## src/rtl/usb_pkt_pkg.sv

```systemverilog
// Shared definitions for the USB packet framer and the host-side parser.
// The ST_CKSUM state exists only when USB_PKT_CHECKSUM_EN is defined.
package usb_pkt_pkg;

    localparam int unsigned WORD_W = 16;
    localparam int unsigned SEQ_W  = 4;
    localparam int unsigned LEN_W  = 12;

    localparam logic [WORD_W-1:0] SYNC_WORD_DEFAULT = 16'hA5C3;

    typedef enum logic [2:0] {
        ST_IDLE,
        ST_SYNC,
        ST_HDR,
        ST_PAYLOAD,
`ifdef USB_PKT_CHECKSUM_EN
        ST_CKSUM,
`endif
        ST_DONE
    } state_t;

endpackage

```

## src/rtl/axis_out_reg.sv

```systemverilog
// Single-stage valid/ready output register; a new word is captured
// in the same cycle the held word transfers.
module axis_out_reg #(
    parameter int unsigned W = 16
) (
    input  logic         clk,
    input  logic         rst,
    input  logic         load,
    input  logic [W-1:0] load_data,
    output logic         can_load,
    output logic         out_val,
    input  logic         out_rdy,
    output logic [W-1:0] out_data
);

    assign can_load = ~out_val | out_rdy;

    always_ff @(posedge clk) begin
        if (rst) begin
            out_val  <= 1'b0;
            out_data <= '0;
        end else if (can_load) begin
            out_val <= load;
            if (load)
                out_data <= load_data;
        end
    end

endmodule

```

## src/rtl/axis_usb_packetizer.sv

```systemverilog
// Frames a 16-bit sample stream into sync/header/payload packets for the FT245 TX path.
// Define USB_PKT_CHECKSUM_EN to append a two's-complement checksum word.
module axis_usb_packetizer
    import usb_pkt_pkg::*;
#(
    parameter int unsigned       PKT_LEN   = 256,
    parameter logic [WORD_W-1:0] SYNC_WORD = SYNC_WORD_DEFAULT
) (
    input  logic              clk,
    input  logic              rst,
    input  logic              enable,
    input  logic              in_val,
    output logic              in_rdy,
    input  logic [WORD_W-1:0] in_data,
    output logic              out_val,
    input  logic              out_rdy,
    output logic [WORD_W-1:0] out_data,
    output logic              busy,
    output logic [31:0]       pkt_cnt
);

    state_t            state;
    state_t            state_nxt;
    logic [SEQ_W-1:0]  seq;
    logic [LEN_W-1:0]  word_cnt;
    logic              can_load;
    logic              load;
    logic [WORD_W-1:0] load_data;
    logic              accept;
    logic              last_word;
    logic              pkt_end;

    assign accept    = in_val & in_rdy;
    assign last_word = (word_cnt == LEN_W'(PKT_LEN - 1));
    // The last word is still in the output register while in DONE, so
    // the packet is complete exactly when that register can reload.
    assign pkt_end   = (state == ST_DONE) & can_load;
    assign busy      = (state != ST_IDLE);

`ifdef USB_PKT_CHECKSUM_EN
    logic [WORD_W-1:0] checksum;

    always_ff @(posedge clk) begin
        if (rst || pkt_end)
            checksum <= '0;
        else if (accept)
            checksum <= checksum + in_data;
    end
`endif

    always_ff @(posedge clk) begin
        if (rst)
            state <= ST_IDLE;
        else
            state <= state_nxt;
    end

    always_ff @(posedge clk) begin
        if (rst) begin
            seq      <= '0;
            word_cnt <= '0;
            pkt_cnt  <= '0;
        end else begin
            if (state == ST_HDR && can_load) begin
                seq      <= seq + 1'b1;
                word_cnt <= '0;
            end else if (accept) begin
                word_cnt <= word_cnt + 1'b1;
            end
            if (pkt_end)
                pkt_cnt <= pkt_cnt + 32'd1;
        end
    end

    always_comb begin
        state_nxt = state;
        load      = 1'b0;
        load_data = '0;
        in_rdy    = 1'b0;
        case (state)
            ST_IDLE: begin
                if (enable && in_val)
                    state_nxt = ST_SYNC;
            end
            ST_SYNC: begin
                if (can_load) begin
                    load      = 1'b1;
                    load_data = SYNC_WORD;
                    state_nxt = ST_HDR;
                end
            end
            ST_HDR: begin
                if (can_load) begin
                    load      = 1'b1;
                    load_data = {seq, LEN_W'(PKT_LEN)};
                    state_nxt = ST_PAYLOAD;
                end
            end
            ST_PAYLOAD: begin
                in_rdy = can_load;
                if (in_val && can_load) begin
                    load      = 1'b1;
                    load_data = in_data;
                    if (last_word) begin
`ifdef USB_PKT_CHECKSUM_EN
                        state_nxt = ST_CKSUM;
`else
                        state_nxt = ST_DONE;
`endif
                    end
                end
            end
`ifdef USB_PKT_CHECKSUM_EN
            ST_CKSUM: begin
                if (can_load) begin
                    load      = 1'b1;
                    load_data = ~checksum + 16'd1;
                    state_nxt = ST_DONE;
                end
            end
`endif
            ST_DONE: begin
                if (can_load)
                    state_nxt = (enable && in_val) ? ST_SYNC : ST_IDLE;
            end
            default: state_nxt = ST_IDLE;
        endcase
    end

    axis_out_reg #(
        .W(WORD_W)
    ) u_out_reg (
        .clk      (clk),
        .rst      (rst),
        .load     (load),
        .load_data(load_data),
        .can_load (can_load),
        .out_val  (out_val),
        .out_rdy  (out_rdy),
        .out_data (out_data)
    );

endmodule
```

## config.mk

```make
export PLATFORM = asap7
export DESIGN_NAME = axis_usb_packetizer
export DESIGN_NICKNAME = d
export VERILOG_FILES = /design/src/rtl/usb_pkt_pkg.sv /design/src/rtl/axis_out_reg.sv /design/src/rtl/axis_usb_packetizer.sv
export SDC_FILE = /design/constraint.sdc
export NUM_CORES = 1
export LEC_CHECK = 0
export BUFFER_PORTS_ARGS = -buffer_cell BUFx3_ASAP7_75t_R
export CAP_MARGIN = 0
export CORE_MARGIN = 1.2
export CORE_UTILIZATION = 56
export CORNER = TC
export DETAILED_ROUTE_END_ITERATION = 8
export PLACE_DENSITY = 0.91
export SYNTH_ARGS = -nofsm -noshare
export SYNTH_HDL_FRONTEND = slang
export SYNTH_SLANG_ARGS = --single-unit
export TNS_END_PERCENT = 10
```

## constraint.sdc

```tcl
# times in ps, capacitances in fF
create_clock -name clk -period 365 [get_ports clk]
set_input_delay 73 -clock clk [delete_from_list [all_inputs] [get_ports clk]]
set_output_delay 73 -clock clk [all_outputs]
set_load 0.5 [all_outputs]
```

* Word-level counts from Yosys, hierarchy flattened
Index checks and enable logic that the tools add are counted.
** Operators by class
- Bitwise gates (word level) :: 4
- Equality and inequality tests :: 11
- Reductions and logical operators :: 9
- $add $sub $neg :: 3
- Mux-type cells :: 14
** Operators with widths (number)
- $pmux 16 s3 :: 1
- $add 32x1->32 const B :: 1
- $mux 3 :: 6
- $mux 16 :: 1
- $pmux 3 s5 :: 1
- $add 12x1->12 const B :: 1
- $eq 12x8->1 const B :: 1
- $ne 2x2->1 const B :: 6
- $eq 3x2->1 const B :: 2
- $reduce_and 6->1 :: 1
- $add 4x1->4 const B :: 1
- $mux 1 :: 4
- $reduce_or 2->1 :: 2
- $eq 3x1->1 const B :: 1
- $eq 3x3->1 const B :: 1
- $logic_and 1x1->1 :: 3
- $logic_not 3->1 :: 1
- $reduce_bool 3->1 :: 1
- $and 1x1->1 :: 2
- $pmux 1 s2 :: 1
- $reduce_and 2->1 :: 1
- $not 1->1 :: 1
- $or 1x1->1 :: 1
** Word-level totals
- Register bits after elaboration :: 68
- Output and inout bits :: 51
- Input port bits :: 21

* Logic depth before layout (Yosys ltp)
Gate-level depths: netlist of the first run.
- Depth after elaboration :: 6
- Depth in mapped cells :: 7

* Modules after synthesis
Synthesis of the first run repeated with hierarchy kept, for this count alone.
** Second synthesis, totals
- Cells, all modules :: 404
- Area total of the unflattened synthesis :: 50.272 um^2
** By module, submodules not included
- axis_usb_packetizer :: instances 1, cells an instance 327, area an instance 40.299 um^2
- axis_out_reg :: instances 1, cells an instance 77, area an instance 9.973 um^2

* Worst setup path after synthesis of the first run
OpenSTA, ideal clock, no wires.
- Path kind :: input to register
- Start point :: in in_val
- End point :: reg word_cnt[11]
- Arrival time :: 297.8 ps
- Stages :: 7
- Path slack :: 49.9 ps
- Required time :: 347.7 ps
- Buffers on the path :: 2
- Cells stage by stage :: BUFx2 -> INVx1 -> OR5x1 -> BUFx2 -> OR5x1 -> XOR2x2 -> AND2x2
** On the way
- Longest elaborated chain between the ends :: 1
** RTL lines
- start: declaration :: line axis_usb_packetizer.sv:12 : input logic in_val,
- $and 1x1->1 :: line axis_usb_packetizer.sv:33 : assign accept = in_val & in_rdy;
- end signal: assignment :: line axis_usb_packetizer.sv:68 : word_cnt <= word_cnt + 1'b1;
- end: declaration :: line axis_usb_packetizer.sv:25 : logic [LEN_W-1:0] word_cnt;
No other way between the ends.
A chain may end at the register's enable or synchronous reset.

* Worst setup path after layout of the first run
- Start point :: reg state[0]
- End point :: out in_rdy
** On the way
- Longest elaborated chain between the ends :: 2
** RTL lines
- start: declaration :: line axis_usb_packetizer.sv:22 : state_t state;
- start signal: assignment :: line axis_usb_packetizer.sv:55 : state <= state_nxt;
- $eq 3x2->1 :: line axis_usb_packetizer.sv:80 : case (state)
- $mux 1 :: line axis_usb_packetizer.sv:80
- end: declaration :: line axis_usb_packetizer.sv:13 : output logic in_rdy,
No other way between the ends.

==> impl_metrics.prom, run 1 <==
# TYPE chip_impl_metric gauge
chip_impl_metric{name="setup_viol",unit=""} 0
chip_impl_metric{name="timing.max_cap.violations",unit=""} 0
chip_impl_metric{name="final_nets",unit=""} 475
chip_impl_info{name="status",value="completed"} 1
chip_impl_metric{name="synth-seq-area-share",unit="%"} 40.4
chip_impl_info{name="timing.hold.worst.class",value="primary input to flop"} 1
chip_impl_metric{name="hold_path_cell_cnt",unit=""} 2
chip_impl_metric{name="path_clk_slew",unit="ps"} 33
chip_impl_info{name="grt_setup_unrepaired",value="false"} 1
chip_impl_info{name="cts_tree",value="done"} 1
chip_impl_metric{name="arrival",unit="ps"} 276
chip_impl_metric{name="route.detailed.vias_per_inst",unit=""} 6.84
chip_impl_metric{name="drc",unit=""} 0
chip_impl_metric{name="wirelength",unit="µm"} 903
chip_impl_metric{name="cts-root-to-sink-buffers",unit=""} 2
chip_impl_metric{name="setup.reg_to_reg.worst_slack",unit="ps"} 46
chip_impl_metric{name="layout.filler_cells",unit=""} 415
chip_impl_metric{name="antenna_violating_nets_post_route",unit=""} 0
chip_impl_info{name="critPathLaunch",value="state[0]$_SDFFE_PP0P_"} 1
chip_impl_metric{name="initial_core_util",unit="%"} 57.6
chip_impl_metric{name="fin_crit_period",unit="ps"} 349
chip_impl_metric{name="grt_pass1_wl",unit="µm"} 1460
chip_impl_metric{name="ys_warn_count",unit=""} 1
chip_impl_metric{name="seqCellArea",unit="µm²"} 19.8
chip_impl_metric{name="gp_congestion",unit=""} 0.534
chip_impl_metric{name="power.ir.vdd_worst",unit="V"} 0.00393
chip_impl_metric{name="diodes",unit=""} 0
chip_impl_metric{name="overflow",unit=""} 0
chip_impl_metric{name="chipHeight",unit="µm"} 11.8
chip_impl_metric{name="dieArea",unit="µm²"} 138
chip_impl_info{name="hold_end",value="u_out_reg.out_data[12]$_SDFFE_PP0P_"} 1
chip_impl_metric{name="timing.final.max_slew_violations",unit=""} 0
chip_impl_metric{name="p_leak",unit="nW"} 59.2
chip_impl_metric{name="detail_route.wirelength.m2",unit="µm"} 348
chip_impl_metric{name="critical_path_peak_fanout",unit=""} 9
chip_impl_metric{name="m4WireLength",unit="µm"} 99
chip_impl_metric{name="number_of_levels_the_h_tree_was_split_into",unit=""} 3
chip_impl_metric{name="power_per_cell_area",unit="mW/mm²"} 11000
chip_impl_metric{name="die_w",unit="µm"} 11.8
chip_impl_info{name="crit_type",value="flop to primary output"} 1
chip_impl_metric{name="syn-mean-instance-area",unit="µm²"} 0.127
chip_impl_metric{name="cts_hold_buffers",unit=""} 0
chip_impl_metric{name="final.period_utilization",unit="%"} 95.7
chip_impl_metric{name="final.setup_skew",unit="ps"} 6.41
chip_impl_metric{name="via_count",unit=""} 3597
chip_impl_metric{name="tns",unit="ps"} 0
chip_impl_metric{name="timing_worst_slew_pin_value",unit="ps"} 88.3
chip_impl_metric{name="maximum_number_of_pins_on_one_net_before_global_route_repair",unit=""} 36
chip_impl_metric{name="cts_inserted_buffers",unit=""} 9
chip_impl_info{name="root_buffer_master",value="BUFx2"} 1
chip_impl_metric{name="wire_per_inst",unit="µm"} 1.72
chip_impl_metric{name="final.setup.worst_slack",unit="ps"} 15.6
chip_impl_info{name="synth_top_cells_by_area",value="DFFHQNx1 (40%), AND2x2 (6.6%), INVx1 (5.5%)"} 1
chip_impl_metric{name="synth_top_cell_area_share",unit="%"} 40.4
chip_impl_metric{name="count_of_endpoints_failing_hold_in_the_final_timing_report",unit=""} 0
chip_impl_metric{name="utilization",unit="%"} 68.1
chip_impl_metric{name="number_of_distinct_library_cells_after_synthesis",unit=""} 29
chip_impl_metric{name="top_level_ports",unit=""} 72
chip_impl_info{name="synthDominantAreaCellType",value="DFFHQNx1"} 1
chip_impl_metric{name="ys_ff_latch",unit=""} 68
chip_impl_metric{name="timing.fmax",unit="GHz"} 2.86
chip_impl_metric{name="detailedRoute.firstPassIterationCount",unit=""} 3
chip_impl_metric{name="syn-num-nets",unit=""} 407
chip_impl_metric{name="multiInputGateArea",unit="µm²"} 25.1
chip_impl_metric{name="routed-wl-m3",unit="µm"} 412
chip_impl_metric{name="ctsResizeCount",unit=""} 0
chip_impl_metric{name="mappedNetlistArea",unit="µm²"} 49.1
chip_impl_info{name="synth_flop_cell",value="DFFHQNx1"} 1
chip_impl_metric{name="core",unit="µm²"} 85.3
chip_impl_metric{name="dp_hpwl",unit="µm"} 685
chip_impl_metric{name="clock-sinks",unit=""} 68
chip_impl_info{name="worst_setup_path_end_kind",value="primary output"} 1
chip_impl_info{name="min-delay-start",value="rst"} 1
chip_impl_metric{name="dr.first_iter.drc_count",unit=""} 146
chip_impl_metric{name="max_slew_margin",unit="%"} 72.4
chip_impl_metric{name="post-cts-setup-buffers",unit=""} 0
chip_impl_metric{name="final_layout_size_suffix_gt1_share",unit="%"} 41.5
chip_impl_metric{name="syn-instance-count",unit=""} 386
chip_impl_metric{name="grt_pass1_vias",unit=""} 3312
chip_impl_metric{name="globalRouteTotalUtil",unit="%"} 8.01
chip_impl_metric{name="ys_async_sr_fraction",unit="%"} 0
chip_impl_metric{name="port_buffers",unit=""} 71
chip_impl_metric{name="clkLatencyLatePin",unit="ps"} 64
chip_impl_metric{name="placedCellCount",unit=""} 511
chip_impl_metric{name="final_cells",unit=""} 526
chip_impl_metric{name="dpl_worst_slack",unit="ps"} 35.7
chip_impl_metric{name="placement_rows",unit=""} 34
chip_impl_info{name="setup.worst_path.start_class",value="flop"} 1
chip_impl_metric{name="required",unit="ps"} 292
chip_impl_metric{name="reg2regPathDepth",unit=""} 5
chip_impl_metric{name="syn_to_final_growth",unit="%"} 18.3
chip_impl_info{name="timing.rr.start",value="state[0]$_SDFFE_PP0P_"} 1
chip_impl_info{name="capture_instance_of_the_worst_register_to_register_path",value="pkt_cnt[31]$_SDFFE_PP0P_"} 1
-- kinds of logic after synthesis --
family / share of synthesized area [%]
AOI/OAI and AO/OA: 14.2
xor gates and xnor gates: 7.19
buffers and inverters: 8.55
DFF: 40.4
and+or+nand+nor: 29.7
-- synthesized netlist by cell type (4+ instances only) --
master	n
OA211x2	6
XNOR2x2	16
AO32x1	6
AO221x1	9
NAND2x1	10
NOR2x1	10
OA21x2	20
AND5x1	5
OR5x1	11
OR3x1	22
OR2x2	12
XOR2x2	6
OAI21x1	10
OR4x1	17
AO21x1	5
DFFHQNx1	68
INVx1	62
BUFx2	14
AND3x1	25
AND2x2	37
AND4x1	4
-- worst max path at each step --
| stage | endpoint | slack [ps] | cells after the start |
|---|---|---|---|
| final | in_rdy | 16 | 4 |
| after global routing | in_rdy | 3 | 4 |
| after CTS | in_rdy | 10 | 4 |
| after detailed placement | pkt_cnt[31]$_SDFFE_PP0P_ | 36 | 6 |
| after global placement | pkt_cnt[31]$_SDFFE_PP0P_ | 39 | 6 |
| after floorplan | word_cnt[11]$_SDFFE_PP0P_ | 50 | 7 |
-- registers in the layout, indices dropped and copies added (netlist names) --
register            count
word_cnt               12
u_out_reg.out_data     16
seq                     4
u_out_reg.out_val       1
state                   3
pkt_cnt                32
-- layout make-up --
class	count	area share [%]
Clock buffer	14	3.14
Sequential cell	68	34.2
Multi-Input combinational cell	238	43.2
Inverter	62	4.67
Clock inverter	1	0.126
Tap cell	68	3.42
Timing Repair Buffer	75	11.3
-- worst max-delay path: stages, from the launching register on --
cell,delay (ps)
DFFHQNx1,85
INVx1,38
AND3x1,38
AND2x2,32
BUFx3,21
-- stage by stage --
stage | power, mW | area [µm²] | hold WS [ps]
final | 0.636 | 58.1 | 23.5
after global routing | 0.655 | 58.1 | 19.7
after CTS | 0.638 | 58.0 | 21.8
after detailed placement | 0.477 | 56.1 | 65.4
after global placement | 0.474 | 56.1 | 65.4
after floorplan | 0.434 | 49.1 | 63.2
-- power by group --
group	switching, mW	internal (mW)
logic	0.0898	0.0977
clock network	0.0770	0.0920
registers	0.0189	0.261
total	0.186	0.450
-- cells in the final DEF (no fill, tap or decap), drive strengths merged, types with 2 or more instances in the layout --
| cell | count |
|---|---|
| AND2 | 37 |
| AND3 | 26 |
| AND4 | 4 |
| AND5 | 5 |
| AO21 | 5 |
| AO221 | 9 |
| AO32 | 6 |
| AOI21 | 2 |
| BUF | 89 |
| DFFHQN | 68 |
| INV | 63 |
| NAND2 | 10 |
| NOR2 | 11 |
| OA21 | 20 |
| OA211 | 6 |
| OAI21 | 10 |
| OR2 | 12 |
| OR3 | 22 |
| OR4 | 17 |
| OR5 | 11 |
| XNOR2 | 16 |
| XOR2 | 6 |
-- per-layer routing --
| layer | part of all wire, % | up-vias | track usage [%] |
|---|---|---|---|
| M1 | - | 1454 | - |
| M2 | 39 | 1864 | 18.3 |
| M3 | 46 | 232 | 15.0 |
| M4 | 11 | 47 | 2.39 |
| M5 | 4.8 | 0 | 3.67 |
| M6 | 0 | 0 | 0 |
| M7 | 0 | - | 0 |
Note: power is estimated with default switching activity, not from simulation.
==> run 2: changes to the inputs <==
--- a/config.mk
+++ b/config.mk
@@ -8,10 +8,10 @@
 export BUFFER_PORTS_ARGS = -buffer_cell BUFx3_ASAP7_75t_R
 export CAP_MARGIN = 0
 export CORE_MARGIN = 1.2
-export CORE_UTILIZATION = 56
+export CORE_UTILIZATION = 40
 export CORNER = TC
 export DETAILED_ROUTE_END_ITERATION = 8
-export PLACE_DENSITY = 0.91
+export PLACE_DENSITY = 0.72
 export SYNTH_ARGS = -nofsm -noshare
 export SYNTH_HDL_FRONTEND = slang
 export SYNTH_SLANG_ARGS = --single-unit
==> run 2 against run 1 <==
  * Clock skew shrank 2.7 ps
  * Global-route usage shrank 1.4 points
  * Hold slack gained 3.5 ps
  * Clock-buffer cell count is the same
  * First-iteration DRC count shrank 26%
  * Worst setup slack lost 0.93 ps
  * Sequential share of layout area shrank 0.31 points
  * Non-clock buffer count grew 3
  * Cell count grew 2.7%
  * Critical path depth grew 1
  * Highest routed layer unchanged
==> impl_metrics.prom, run 2 (synthesis gave the netlist of run 1 again) <==
# TYPE chip_impl_metric gauge
chip_impl_info{name="top_layer_used",value="M5"} 1
chip_impl_info{name="setup.worst_path.start_class",value="flop"} 1
chip_impl_metric{name="ctsResizeCount",unit=""} 0
chip_impl_info{name="reg_with_most_ffs",value="pkt_cnt"} 1
chip_impl_metric{name="required",unit="ps"} 292
chip_impl_metric{name="wire_per_inst",unit="µm"} 1.79
chip_impl_metric{name="final_layout_size_suffix_gt1_share",unit="%"} 41.5
chip_impl_info{name="crit_type",value="flop to primary output"} 1
chip_impl_info{name="status",value="completed"} 1
chip_impl_info{name="cts_tree",value="done"} 1
chip_impl_metric{name="port_buffers",unit=""} 71
chip_impl_metric{name="detailedRoute.firstPassIterationCount",unit=""} 4
chip_impl_metric{name="power_per_cell_area",unit="mW/mm²"} 10900
chip_impl_metric{name="max_slew_margin",unit="%"} 71.2
chip_impl_metric{name="grt_pass1_vias",unit=""} 3361
chip_impl_metric{name="dieArea",unit="µm²"} 182
chip_impl_metric{name="fin_crit_period",unit="ps"} 350
chip_impl_metric{name="placement_rows",unit=""} 40
chip_impl_metric{name="cts-root-to-sink-buffers",unit=""} 2
chip_impl_info{name="layout_commonest_cell",value="BUFx3"} 1
chip_impl_metric{name="dr.first_iter.drc_count",unit=""} 108
chip_impl_metric{name="initial_core_util",unit="%"} 41.3
chip_impl_info{name="timing.hold.worst.class",value="primary input to flop"} 1
chip_impl_metric{name="syn_to_final_growth",unit="%"} 19.2
chip_impl_metric{name="placed_cell_area",unit="µm²"} 56.8
chip_impl_metric{name="p_leak",unit="nW"} 59.4
chip_impl_metric{name="m4WireLength",unit="µm"} 109
chip_impl_metric{name="top_level_ports",unit=""} 72
chip_impl_metric{name="dp_hpwl",unit="µm"} 725
chip_impl_info{name="largestRegisters",value="pkt_cnt x32, u_out_reg.out_data x16, word_cnt x12"} 1
chip_impl_metric{name="layout.filler_cells",unit=""} 625
chip_impl_metric{name="core",unit="µm²"} 119
chip_impl_info{name="worst_setup_path_end_kind",value="primary output"} 1
chip_impl_metric{name="globalRouteTotalUtil",unit="%"} 6.58
chip_impl_metric{name="final.setup_skew",unit="ps"} 3.72
chip_impl_metric{name="path_clk_slew",unit="ps"} 21
chip_impl_metric{name="drc",unit=""} 0
chip_impl_metric{name="setup_viol",unit=""} 0
chip_impl_metric{name="overflow",unit=""} 0
chip_impl_metric{name="count_of_endpoints_failing_hold_in_the_final_timing_report",unit=""} 0
chip_impl_metric{name="grt_pass1_wl",unit="µm"} 1560
chip_impl_metric{name="route.detailed.vias_per_inst",unit=""} 6.70
chip_impl_metric{name="number_of_levels_the_h_tree_was_split_into",unit=""} 3
chip_impl_info{name="root_buffer_master",value="BUFx4"} 1
chip_impl_metric{name="cts_inserted_buffers",unit=""} 9
chip_impl_metric{name="via_count",unit=""} 3618
chip_impl_metric{name="post-cts-setup-buffers",unit=""} 0
chip_impl_metric{name="arrival",unit="ps"} 277
chip_impl_metric{name="timing_worst_slew_pin_value",unit="ps"} 92.1
chip_impl_metric{name="chipHeight",unit="µm"} 13.5
chip_impl_metric{name="diodes",unit=""} 0
chip_impl_metric{name="final.period_utilization",unit="%"} 96.0
chip_impl_metric{name="final_design_area_no_fill",unit="µm²"} 58.5
chip_impl_metric{name="clkLatencyLatePin",unit="ps"} 62
chip_impl_info{name="final_cell_mix",value="BUFx3 (78), DFFHQNx1 (68), INVx1 (62)"} 1
chip_impl_metric{name="timing.fmax",unit="GHz"} 2.85
chip_impl_metric{name="maximum_number_of_pins_on_one_net_before_global_route_repair",unit=""} 29
chip_impl_metric{name="wirelength",unit="µm"} 968
chip_impl_metric{name="gp_congestion",unit=""} 0.573
chip_impl_metric{name="antenna_violating_nets_post_route",unit=""} 0
chip_impl_metric{name="cts_hold_buffers",unit=""} 0
chip_impl_metric{name="timing.final.max_slew_violations",unit=""} 0
chip_impl_metric{name="timing.max_cap.violations",unit=""} 0
chip_impl_info{name="grt_setup_unrepaired",value="false"} 1
chip_impl_metric{name="die_w",unit="µm"} 13.5
chip_impl_metric{name="largest_register_ff_count",unit=""} 32
chip_impl_metric{name="tns",unit="ps"} 0
chip_impl_metric{name="routed-wl-m3",unit="µm"} 427
chip_impl_metric{name="power.ir.vdd_worst",unit="V"} 0.00403
chip_impl_metric{name="clock-sinks",unit=""} 68
chip_impl_metric{name="final_nets",unit=""} 478
chip_impl_metric{name="detail_route.wirelength.m2",unit="µm"} 396
chip_impl_metric{name="critical_path_peak_fanout",unit=""} 7
==> run 2: changes by cell type in the layout (fill, tap and decap cells not counted) <==
cell      change
BUFx2         -8
BUFx10        -3
DFFHQNx1      +1
BUFx4f        +2
BUFx3         +3
DFFHQNx2      -1
BUFx4         +9
INVx3         -1
==> run 2: power by group <==
group | internal, mW | total (mW) | switching, mW
Combinational | 0.102 | 0.201 | 0.0996
Clock | 0.0890 | 0.162 | 0.0734
Sequential | 0.261 | 0.275 | 0.0139
==> run 2: critical path, stage by stage (launching register included) <==
cell      delay, ps
DFFHQNx1         72
BUFx3            35
INVx1            20
AND3x1           34
AND2x2           32
BUFx3            21
==> run 2: final timing paths <==
check	startpoint	end	slack (ps)	cells after the start
worst max-delay path	state[1]$_SDFFE_PP0P_	in_rdy	15	5
worst min-delay path	rst	u_out_reg.out_data[12]$_SDFFE_PP0P_	27	2
worst min register to register	seq[0]$_SDFFE_PP0P_	seq[0]$_SDFFE_PP0P_	65	2
worst max register to register	state[1]$_SDFFE_PP0P_	pkt_cnt[31]$_SDFFE_PP0P_	57	5
==> run 2: final cells by class <==
type                    instances  area, µm²  area share [%]
repair buffers                 78       6.82            11.7
inverters                      62       2.71            4.63
well taps                      80       2.33            3.99
multi-input cells             238       25.1            42.8
flip-flops and latches         68       19.8            33.9
clock buffers                  14       1.78            3.04
==> run 2: per-stage QoR <==
stage	instances	setup WS [ps]	total power, mW	utilization, %	hold WS, ps
global placement	526	47.1	0.482	47.7	65.1
finish	540	14.7	0.639	49.2	27.0
detailed placement	526	44.8	0.484	47.7	64.9
CTS	540	13.9	0.641	49.2	25.9
floorplan	386	49.9	0.434	-	63.2
global route	540	3.28	0.659	49.2	22.5
==> run 2: metal layers <==
| metal | vias up | track usage (%) |
|---|---|---|
| M1 | 1459 | - |
| M2 | 1903 | 15.0 |
| M3 | 214 | 11.8 |
| M4 | 42 | 3.32 |
| M5 | 0 | 2.32 |
| M6 | 0 | 0 |
| M7 | - | 0 |
